[config.mk]
export PLATFORM = asap7
export DESIGN_NAME = hier_lane_arbiter
export DESIGN_NICKNAME = d
export VERILOG_FILES = /design/src/rtl/hier_lane_arbiter_pkg.sv /design/src/rtl/hier_lane_arbiter_rr_pick.sv /design/src/rtl/hier_lane_arbiter.sv
export SDC_FILE = /design/constraint.sdc
export NUM_CORES = 1
export LEC_CHECK = 0
export BUFFER_PORTS_ARGS = -buffer_cell BUFx2_ASAP7_75t_R
export CAP_MARGIN = 20
export CORE_MARGIN = 1.5
export CORE_UTILIZATION = 45
export CORNER = TC
export DETAILED_ROUTE_END_ITERATION = 10
export GPL_TIMING_DRIVEN = 0
export PLACE_DENSITY = 0.74
export SLEW_MARGIN = 20
export SYNTH_ARGS = -nofsm -noshare
export SYNTH_HDL_FRONTEND = slang
export SYNTH_SLANG_ARGS = --single-unit
[constraint.sdc]
# times in ps, capacitances in fF
create_clock -name clk -period 210 [get_ports clk]
set_input_delay 63 -clock clk [delete_from_list [all_inputs] [get_ports clk]]
set_output_delay 63 -clock clk [all_outputs]
set_load 2 [all_outputs]
[src/rtl/hier_lane_arbiter_pkg.sv]
// Shared types and constants for the hierarchical lane arbiter slice.
// Optional statistics counters are enabled with the HLA_STATS_EN macro.
package hier_arb_pkg;

    typedef enum logic {
        IDLE  = 1'b0,
        GRANT = 1'b1
    } state_e;

    localparam int unsigned LANE_W_DEF = 3;
    localparam int unsigned STAT_W     = 16;

    // Width of a requester index for n requesters.
    function automatic int unsigned src_w(input int unsigned n);
        return $clog2(n);
    endfunction

endpackage

[src/rtl/hier_lane_arbiter_rr_pick.sv]
// Rotating-priority encoder: first asserted request at or above rr_ptr, wrapping.
module hla_rr_pick
    import hier_arb_pkg::*;
#(
    parameter int unsigned NUM_REQ = 2
) (
    input  logic [NUM_REQ-1:0]          req,
    input  logic [src_w(NUM_REQ)-1:0]   rr_ptr,
    output logic                        any,
    output logic [src_w(NUM_REQ)-1:0]   index
);

    localparam int unsigned SRC_W = src_w(NUM_REQ);

    logic [NUM_REQ-1:0] w_rot;
    logic [SRC_W-1:0]   w_off;
    logic [SRC_W:0]     w_sum;

    // Rotate requests so rr_ptr sits at bit 0, find the nearest one, map back to an index.
    always_comb begin
        w_rot = NUM_REQ'({req, req} >> rr_ptr);
        any   = 1'b0;
        w_off = '0;
        for (int unsigned k = NUM_REQ; k > 0; k--) begin
            if (w_rot[k-1]) begin
                any   = 1'b1;
                w_off = SRC_W'(k - 1);
            end
        end
        w_sum = {1'b0, rr_ptr} + {1'b0, w_off};
        if (w_sum >= (SRC_W+1)'(NUM_REQ)) begin
            w_sum = w_sum - (SRC_W+1)'(NUM_REQ);
        end
        index = w_sum[SRC_W-1:0];
    end

endmodule

[src/rtl/hier_lane_arbiter.sv]
// Round-robin burst arbiter driving one shared, registered lane group.
// Define HLA_STATS_EN to add the per-requester grant_cnt statistics port.
module hier_lane_arbiter
    import hier_arb_pkg::*;
#(
    parameter int unsigned NUM_REQ   = 2,
    parameter int unsigned LANE_W    = LANE_W_DEF,
    parameter int unsigned MAX_BURST = 4
) (
    input  logic                        clk,
    input  logic                        rst,
    input  logic [NUM_REQ-1:0]          req_valid,
    input  logic [NUM_REQ*LANE_W-1:0]   req_data,
    input  logic [NUM_REQ-1:0]          req_last,
    output logic [NUM_REQ-1:0]          req_ready,
    output logic                        out_valid,
    output logic [LANE_W-1:0]           out_data,
    output logic [src_w(NUM_REQ)-1:0]   out_src,
    output logic                        out_last,
    input  logic                        out_ready
`ifdef HLA_STATS_EN
    ,
    output logic [NUM_REQ*STAT_W-1:0]   grant_cnt
`endif
);

    localparam int unsigned SRC_W = src_w(NUM_REQ);
    localparam int unsigned CNT_W = $clog2(MAX_BURST) + 1;

    state_e             r_state;
    logic [SRC_W-1:0]   r_owner;
    logic [SRC_W-1:0]   r_rr_ptr;
    logic [CNT_W-1:0]   r_beat_cnt;
    logic               r_out_valid;
    logic [LANE_W-1:0]  r_out_data;
    logic [SRC_W-1:0]   r_out_src;
    logic               r_out_last;

    logic               w_any;
    logic [SRC_W-1:0]   w_pick;
    logic               w_slot;
    logic               w_own_valid;
    logic               w_own_last;
    logic [LANE_W-1:0]  w_beat;
    logic [NUM_REQ-1:0] w_req_ready;
    logic               w_accept;
    logic               w_end;

    hla_rr_pick #(
        .NUM_REQ (NUM_REQ)
    ) u_pick (
        .req    (req_valid),
        .rr_ptr (r_rr_ptr),
        .any    (w_any),
        .index  (w_pick)
    );

    // Select the owner's beat and drive its ready when the output register can take a beat.
    always_comb begin
        w_slot      = !r_out_valid || out_ready;
        w_req_ready = '0;
        w_beat      = '0;
        w_own_valid = 1'b0;
        w_own_last  = 1'b0;
        for (int unsigned i = 0; i < NUM_REQ; i++) begin
            if (r_owner == SRC_W'(i)) begin
                w_beat      = req_data[i*LANE_W +: LANE_W];
                w_own_valid = req_valid[i];
                w_own_last  = req_last[i];
                if (r_state == GRANT) begin
                    w_req_ready[i] = w_slot;
                end
            end
        end
        w_accept = (r_state == GRANT) && w_own_valid && w_slot;
        w_end    = w_own_last || (r_beat_cnt == CNT_W'(MAX_BURST - 1));
    end

    // Arbitration FSM, burst counter and shared-lane output register.
    always_ff @(posedge clk) begin
        if (rst) begin
            r_state     <= IDLE;
            r_owner     <= '0;
            r_rr_ptr    <= '0;
            r_beat_cnt  <= '0;
            r_out_valid <= 1'b0;
            r_out_data  <= '0;
            r_out_src   <= '0;
            r_out_last  <= 1'b0;
        end else begin
            case (r_state)
                IDLE: begin
                    if (w_any) begin
                        r_owner <= w_pick;
                        r_state <= GRANT;
                    end
                end
                GRANT: begin
                    if (w_accept) begin
                        if (w_end) begin
                            r_beat_cnt <= '0;
                            r_rr_ptr   <= (r_owner == SRC_W'(NUM_REQ - 1)) ? '0 : r_owner + 1'b1;
                            r_state    <= IDLE;
                        end else begin
                            r_beat_cnt <= r_beat_cnt + 1'b1;
                        end
                    end
                end
                default: r_state <= IDLE;
            endcase

            if (w_accept) begin
                r_out_valid <= 1'b1;
                r_out_data  <= w_beat;
                r_out_src   <= r_owner;
                r_out_last  <= w_end;
            end else if (out_ready) begin
                r_out_valid <= 1'b0;
            end
        end
    end

    assign req_ready = w_req_ready;
    assign out_valid = r_out_valid;
    assign out_data  = r_out_data;
    assign out_src   = r_out_src;
    assign out_last  = r_out_last;

`ifdef HLA_STATS_EN
    logic [STAT_W-1:0] r_grant_cnt [NUM_REQ];

    // Count IDLE->GRANT transitions per requester, saturating.
    always_ff @(posedge clk) begin
        if (rst) begin
            for (int unsigned i = 0; i < NUM_REQ; i++) begin
                r_grant_cnt[i] <= '0;
            end
        end else if ((r_state == IDLE) && w_any) begin
            for (int unsigned i = 0; i < NUM_REQ; i++) begin
                if ((w_pick == SRC_W'(i)) && (r_grant_cnt[i] != '1)) begin
                    r_grant_cnt[i] <= r_grant_cnt[i] + 1'b1;
                end
            end
        end
    end

    // Flatten the counters onto the statistics port.
    always_comb begin
        for (int unsigned i = 0; i < NUM_REQ; i++) begin
            grant_cnt[i*STAT_W +: STAT_W] = r_grant_cnt[i];
        end
    end
`endif

endmodule

[asap7_excerpts/config.mk]
# Some lines of asap7/config.mk
# The design's config.mk overrides what is set with ?=.
export DONT_USE_CELLS          = *x1p*_ASAP7* *xp*_ASAP7*
export DONT_USE_CELLS          += SDF* ICG*
export PLACE_DENSITY ?= 0.60
export MIN_ROUTING_LAYER       ?= M2
export MIN_CLK_ROUTING_LAYER   ?= M4
export MAX_ROUTING_LAYER       ?= M7
[asap7_excerpts/tech.lef]
# Some lines of asap7/lef/asap7_tech_1x_201209.lef
LAYER M1
  TYPE ROUTING ;
  DIRECTION VERTICAL ;
  PITCH 0.036 ;
  WIDTH 0.018 ;
END M1
LAYER M2
  TYPE ROUTING ;
  DIRECTION HORIZONTAL ;
  WIDTH 0.018 ;
  PITCH 0.045 0.036 ;
END M2
LAYER M3
  TYPE ROUTING ;
  DIRECTION VERTICAL ;
  PITCH 0.036 ;
  WIDTH 0.018 ;
END M3
LAYER M4
  TYPE ROUTING ;
  DIRECTION HORIZONTAL ;
  PITCH 0.048 ;
  WIDTH 0.024 ;
END M4
LAYER M5
  TYPE ROUTING ;
  DIRECTION VERTICAL ;
  PITCH 0.048 ;
  WIDTH 0.024 ;
END M5
LAYER M6
  TYPE ROUTING ;
  DIRECTION HORIZONTAL ;
  PITCH 0.064 ;
  WIDTH 0.032 ;
END M6
LAYER M7
  TYPE ROUTING ;
  DIRECTION VERTICAL ;
  PITCH 0.064 ;
  WIDTH 0.032 ;
  TYPE ROUTING ;
  DIRECTION VERTICAL ;
END M7
# Some lines of asap7/lef/asap7sc7p5t_28_R_1x_220121a.lef
SITE asap7sc7p5t
  CLASS CORE ;
  SIZE 0.054 BY 0.270 ;
END asap7sc7p5t
[asap7_excerpts/setRC.tcl]
# Some lines of asap7/setRC.tcl
# kohm/um and fF/um, for estimates until the routed wires are extracted.
set_layer_rc -layer M2 -resistance 4.62311E-02 -capacitance 1.84542E-01
set_layer_rc -layer M3 -resistance 3.63251E-02 -capacitance 1.53955E-01
set_layer_rc -layer M4 -resistance 2.03083E-02 -capacitance 1.89434E-01
set_layer_rc -layer M5 -resistance 1.93005E-02 -capacitance 1.71593E-01
set_layer_rc -layer M6 -resistance 1.18619E-02 -capacitance 1.76146E-01
set_layer_rc -layer M7 -resistance 1.25311E-02 -capacitance 1.47030E-01
set_wire_rc -signal -resistance 3.23151E-02 -capacitance 1.73323E-01
set_wire_rc -clock -resistance 5.13971E-02 -capacitance 1.44549E-01
[asap7_excerpts/cells.lib]
/* Parts of the Liberty data used for synthesis and timing (excerpt, values as in the source). It
   holds, for a selection of cell families, the type with the most instances after synthesis. It
   also covers part of the worst setup path after synthesis. Delay tables are given for some arcs of
   that path, cut to the rows and columns near its slews and loads. Further tables are examples,
   with their first few index points only. All files have the units and conditions of the first.
   Other cells, attributes and tables are omitted. */
/* asap7/lib/NLDM/asap7sc7p5t_AO_RVT_TT_nldm_211120.lib.gz */
library (asap7sc7p5t_AO_RVT_TT_nldm_211120) {
  delay_model : table_lookup;
  capacitive_load_unit (1,ff);
  leakage_power_unit : "1pW";
  time_unit : "1ps";
  voltage_unit : "1V";
  nom_temperature : 25;
  nom_voltage : 0.7;
  operating_conditions (PVT_0P7V_25C) {
    process : 1;
    temperature : 25;
    voltage : 0.7;
  }
  power_lut_template (power_template_7x7_x1) {
    variable_1 : input_transition_time;
    variable_2 : total_output_net_capacitance;
  }
  cell (AO21x1_ASAP7_75t_R) {
    area : 0.08748;
    leakage_power () {
      value : 121.333;
    }
    pin (Y) {
      direction : output;
      function : "(A1 * A2) + (B)";
      internal_power () {
        related_pin : "B";
        when : "(!A1 * !A2)";
        rise_power (power_template_7x7_x1) {
          index_1 ("5, 10");
          index_2 ("0.72, 1.44, 2.88");
          values ( \
            "0.101072, 0.105126, 0.108445", \
            "0.096912, 0.100737, 0.104178" \
          );
        }
      }
    }
    pin (A1) {
      direction : input;
      capacitance : 0.556025;
      rise_capacitance : 0.556025;
      fall_capacitance : 0.547479;
    }
    pin (A2) {
      direction : input;
      capacitance : 0.57002;
      rise_capacitance : 0.57002;
      fall_capacitance : 0.56961;
    }
    pin (B) {
      direction : input;
      capacitance : 0.570737;
      rise_capacitance : 0.56451;
      fall_capacitance : 0.570737;
    }
  }
}
/* asap7/lib/NLDM/asap7sc7p5t_INVBUF_RVT_TT_nldm_220122.lib.gz */
library (asap7sc7p5t_INVBUF_RVT_TT_nldm_211120) {
  lu_table_template (delay_template_7x7_x1) {
    variable_1 : input_net_transition;
    variable_2 : total_output_net_capacitance;
  }
  cell (BUFx3_ASAP7_75t_R) {
    area : 0.08748;
    pin (Y) {
      direction : output;
      function : "A";
      timing () {
        related_pin : "A";
        timing_sense : positive_unate;
        timing_type : combinational;
        cell_fall (delay_template_7x7_x1) {
          index_1 ("10, 20, 40");
          index_2 ("5.76, 11.52");
          values ( \
            "24.3236, 30.9962", \
            "27.9728, 34.4761", \
            "34.4179, 41.1153" \
          );
        }
      }
    }
    pin (A) {
      direction : input;
      capacitance : 0.62959;
      rise_capacitance : 0.62959;
      fall_capacitance : 0.629566;
    }
  }
  cell (INVx1_ASAP7_75t_R) {
    area : 0.04374;
    leakage_power () {
      value : 51.1588;
    }
    pin (Y) {
      direction : output;
      function : "!A";
    }
    pin (A) {
      direction : input;
      capacitance : 0.619928;
      rise_capacitance : 0.619928;
      fall_capacitance : 0.619647;
    }
  }
}
/* asap7/lib/NLDM/asap7sc7p5t_SEQ_RVT_TT_nldm_220123.lib */
library (asap7sc7p5t_SEQ_RVT_TT_nldm_220123) {
  power_lut_template (passive_power_template_7x1) {
    variable_1 : input_transition_time;
  }
  cell (DFFHQNx1_ASAP7_75t_R) {
    area : 0.2916;
    leakage_power () {
      value : 229.737;
    }
    pin (QN) {
      direction : output;
      function : "IQN";
    }
    pin (CLK) {
      direction : input;
      capacitance : 0.474736;
      rise_capacitance : 0.474467;
      fall_capacitance : 0.474736;
      internal_power () {
        when : "(!D * !QN)";
        fall_power (passive_power_template_7x1) {
          index_1 ("5, 10");
          values ( \
            "0.573837, 0.570405" \
          );
        }
      }
    }
    pin (D) {
      direction : input;
      capacitance : 0.558822;
      rise_capacitance : 0.558822;
      fall_capacitance : 0.555706;
    }
    ff (IQN,IQNN) {
      clocked_on : "CLK";
      next_state : "!D";
    }
  }
}
/* asap7/lib/NLDM/asap7sc7p5t_SIMPLE_RVT_TT_nldm_211120.lib.gz */
library (asap7sc7p5t_SIMPLE_RVT_TT_nldm_211120) {
  lu_table_template (delay_template_7x7_x1) {
    variable_1 : input_net_transition;
    variable_2 : total_output_net_capacitance;
  }
  cell (AND2x2_ASAP7_75t_R) {
    area : 0.08748;
    leakage_power () {
      value : 149.786;
    }
    pin (Y) {
      direction : output;
      function : "(A * B)";
      timing () {
        related_pin : "B";
        timing_sense : positive_unate;
        timing_type : combinational;
        cell_fall (delay_template_7x7_x1) {
          index_1 ("10, 20, 40, 80");
          index_2 ("1.44, 2.88, 5.76");
          values ( \
            "20.6979, 23.8095, 29.1045", \
            "24.3725, 27.4639, 32.7735", \
            "30.8326, 34.0313, 39.3245", \
            "39.9316, 43.3393, 48.9381" \
          );
        }
      }
    }
    pin (A) {
      direction : input;
      capacitance : 0.483326;
      rise_capacitance : 0.483326;
      fall_capacitance : 0.470103;
    }
    pin (B) {
      direction : input;
      capacitance : 0.526322;
      rise_capacitance : 0.526025;
      fall_capacitance : 0.526322;
    }
  }
  cell (NOR2x1_ASAP7_75t_R) {
    area : 0.08748;
    pin (Y) {
      direction : output;
      function : "(!A * !B)";
      timing () {
        related_pin : "B";
        timing_sense : negative_unate;
        timing_type : combinational;
        cell_rise (delay_template_7x7_x1) {
          index_1 ("5, 10, 20");
          index_2 ("1.44, 2.88");
          values ( \
            "11.1629, 16.8677", \
            "12.7294, 18.3724", \
            "15.8252, 21.623" \
          );
        }
        cell_fall (delay_template_7x7_x1) {
          index_1 ("10, 20, 40, 80");
          index_2 ("0.72, 1.44, 2.88");
          values ( \
            "9.06089, 11.5417, 16.4448", \
            "11.6821, 14.8341, 19.867", \
            "15.2783, 19.5744, 26.2043", \
            "20.1884, 25.9605, 35.1044" \
          );
        }
      }
    }
    pin (A) {
      direction : input;
      capacitance : 1.00136;
      rise_capacitance : 0.963743;
      fall_capacitance : 1.00136;
    }
    pin (B) {
      direction : input;
      capacitance : 1.01718;
      rise_capacitance : 1.01718;
      fall_capacitance : 1.01471;
    }
  }
}
# Use of the excerpt's cells after synthesis
# synth_cell_usage
cell_type	count	area_um2
INVx1	13	0.569
DFFHQNx1	12	3.499
AO21x1	8	0.700
AND2x2	7	0.612
NOR2x1	4	0.350
BUFx3	1	0.087
types not in the excerpt (20)	33	3.893
total	78	9.710

# Slew, load and delay along the worst setup path after synthesis
# OpenSTA, ideal clock, no wires.
# synth_path_start
kind	in2out
input_arrival_ps	63.0
# synth_path_arcs
cell_type	arc	edge_in_out	input_transition_ps	output_load_fF	cell_delay_ps	out_arrival_ps
NOR2x1	B -> Y	fall -> rise	0.0	2.16	12.5	75.5
NOR2x1	B -> Y	rise -> fall	24.9	1.22	14.9	90.4
BUFx3	A -> Y	fall -> fall	21.5	8.84	31.9	122.3
AND2x2	B -> Y	fall -> fall	24.3	2.00	27.0	149.3
# synth_capture
arrival_ps	149.3
required_ps	147.0
slack_ps	-2.3

==> results.yml <==
floorplanning:
  die_h_um: 7.645
  rows: 16
  core_sq_um: 19.83
  start_util_pct: 48.97
  die_area_sq_um: 58.45
  die_w_um: 7.645
  pin_count: 21
setup_path:
  cp_num_buf_inv: 1
  critPathKind: "register to output port"
  cpPeakStageDelay_ps: 59
  crit_path_max_fanout: 4
  critPathLaunch: "out_valid"
  critPathRequiredTime_ps: 147
  crit_arrival_ps: 194
  cp-end-kind: "output port"
  worstRegToRegCells: 7
  cpMostUsedCell: "NOR2x1"
  path_depth: 4
  ff2ff_setup_slack_ps: -20
  r2r-end: "r_state"
  startpoint_type: "register"
  cp_slowest_cell: "DFFHQNx1"
  endpoint: "req_ready[0]"
  worstPathCellList: "NOR2x1 > NOR2x1 > AND2x4 > BUFx6f"
  cp_top_family: "simple AND/OR/NAND/NOR gates"
  crit-reg2reg-launch: "out_valid"
cts:
  cts_tree: "done"
  clockBufferDepth: 2
  clock_latency_ps: 42
  htree_levels: 1
  clk_pin_slew_ps: 25
  cts_sinks: 12
  clock-root-buffer: "BUFx2"
  cts-buffers-inserted: 3
grt:
  grt_max_degree: 11
  first_global_vias: 805
  grt_pass1_wl_um: 336
  track_usage_pct: 4.511
  grt_overflow: 0
timing:
  fin_skew_ps: 2.504
  tightest_slew_ps: 83.52
  fin_crit_ps: 256.6
  clock.fmax_mhz: 3898
  finalHoldViolations: 0
  slew_viol_final: 0
  rsz0062_at_grt: "true"
  slew_headroom_pct: 73.90
  fin_ws_ps: -46.57
  fin_crit_sh_pct: 122.2
  finalHoldWorstSlack_ps: 35.09
  setup_violations: 11
  setup_tns_ps: -182.3
finish:
  antenna_cells: 0
  fin_cells: 141
  drive_gt1_share_pct: 53.21
  syn_to_final_growth_pct: 39.04
  nets: 123
placement:
  dp.cells: 129
  hpwlAfterDp_um: 150.8
  place_ws_ps: -38.63
  gp_congestion: 0.4880
  port_buffers: 19
synthesis:
  ys_seq_elements: 12
  postSynthAreaPerCell_sq_um: 0.1245
  synthTopCellsByArea: "DFFHQNx1 36%, AO21x1 7.2%, AND2x2 6.3%"
  synth_cell_types: 26
  synth_nets: 91
  synth_warnings: 1
  synth.largest_area_cell: "DFFHQNx1"
  syn-instance-count: 78
  synth-seq-area-share_pct: 36.04
  synth.cell_area_sq_um: 9.710
  yosysTopAreaCellShare_pct: 36.04
detailed_routing:
  wl_um: 209
  drt_iter0_drc: 19
  postRouteAntennaNets: 0
  wl_per_cell_um: 1.482
  vias: 811
  firstDrtPassIters: 2
  drc_errors: 0
  routed_via_density: 5.752
min_path:
  worstHoldStart: "rst"
  min_path_type: "input pin to register"
outcome:
  violations: "setup timing"
  status: "complete, but fails checks"
flow_run:
  cap_violations: 0
pwr:
  leakage_uw: 0.01216
  powerDensity_mw_per_mm2: 13070
  ir_worst_vdd_uv: 4673
-- metal layers --
layer	global-route usage, %	wire [um]
M2	8.442	79
M6	0	0
M5	2.941	16
M4	2.117	17
M7	0	0
M3	8.700	96
-- state kept, by name, indices dropped and copies added, names as in the netlist --
| name | count |
|---|---|
| r_state | 1 |
| r_owner | 1 |
| out_valid | 1 |
| r_rr_ptr | 1 |
| out_last | 1 |
| r_beat_cnt | 3 |
| out_src | 1 |
| out_data | 3 |
-- cell families (layout without fill, tap and decap cells) --
group,Yosys count,in the layout,share of synthesized area [%]
DFF,12,12,36.04
buffers and inverters,17,48,9.610
AOI/OAI and AO/OA,25,25,29.13
and+or+nand+nor,24,24,25.23
-- how the worst min path moves through the flow --
stage	depth (start not counted)	endpoint
3_3_place_gp	1	r_rr_ptr
6_report	2	out_last
4_1_cts	2	out_last
5_1_grt	2	out_last
3_5_place_dp	1	r_rr_ptr
2_1_floorplan	1	r_rr_ptr
-- cells in the mapped netlist --
library cell	count
INVx2	1
BUFx6f	1
OA21x2	2
BUFx3	1
AO221x2	2
AOI21x1	3
AO22x2	1
AND3x2	1
NOR2x1	4
AO21x1	8
AND2x4	1
OAI21x1	1
AO32x1	2
NAND2x2	1
AND2x2	7
OA211x2	5
OR3x1	1
INVx1	13
AND4x1	1
AOI211x1	1
OR2x2	1
BUFx2	1
DFFHQNx1	12
AND3x1	2
NAND2x1	4
NAND3x2	1
-- layout make-up --
type | count | area [sq um]
clock buffers | 4 | 0.3353
inverters | 14 | 0.6269
flip-flops and latches | 12 | 3.499
fillers | 116 | 6.328
multi-input cells | 49 | 5.453
plain buffers | 2 | 0.2187
repair buffers | 28 | 2.435
well taps | 32 | 0.9331
-- report_power, final --
group | internal, uW | switching [uW] | total (uW) | leakage [uW]
registers | 72.9 | 2.52 | 75.4 | 0.00267
clock network | 23.3 | 24.4 | 47.7 | 0.000341
logic | 28.8 | 24.4 | 53.2 | 0.00914
total | 125 | 51.4 | 176 | 0.0122
-- placed cells by master, fill, tap and decap left out, types with 3 or more instances in the layout --
cell type	count
INVx1	13
OA211x2	5
DFFHQNx1	12
AOI21x1	3
AND2x4	3
NAND2x1	3
BUFx2	21
BUFx3	7
AO21x1	8
AND2x2	5
NOR2x1	4
BUFx6f	5
-- timing repair --
| action | 4_1_cts | 5_1_grt |
|---|---|---|
| endpoints found under the setup margin | 8 | 13 |
| pin swaps | 9 | 5 |
| setup buffers | 6 | 3 |
| gates resized for setup | 12 | 1 |
| hold buffers | 0 | 0 |
-- stage by stage --
stage          cell area (sq um)  power [uW]  utilization, %
2_1_floorplan              9.769       111.4               -
3_3_place_gp               12.09       121.9           60.96
3_5_place_dp               12.09       122.5           60.96
4_1_cts                    13.33       175.7           67.21
5_1_grt                    13.50       181.5           68.09
6_report                   13.50       176.4           68.09
Power figures use the tool's default switching activity.
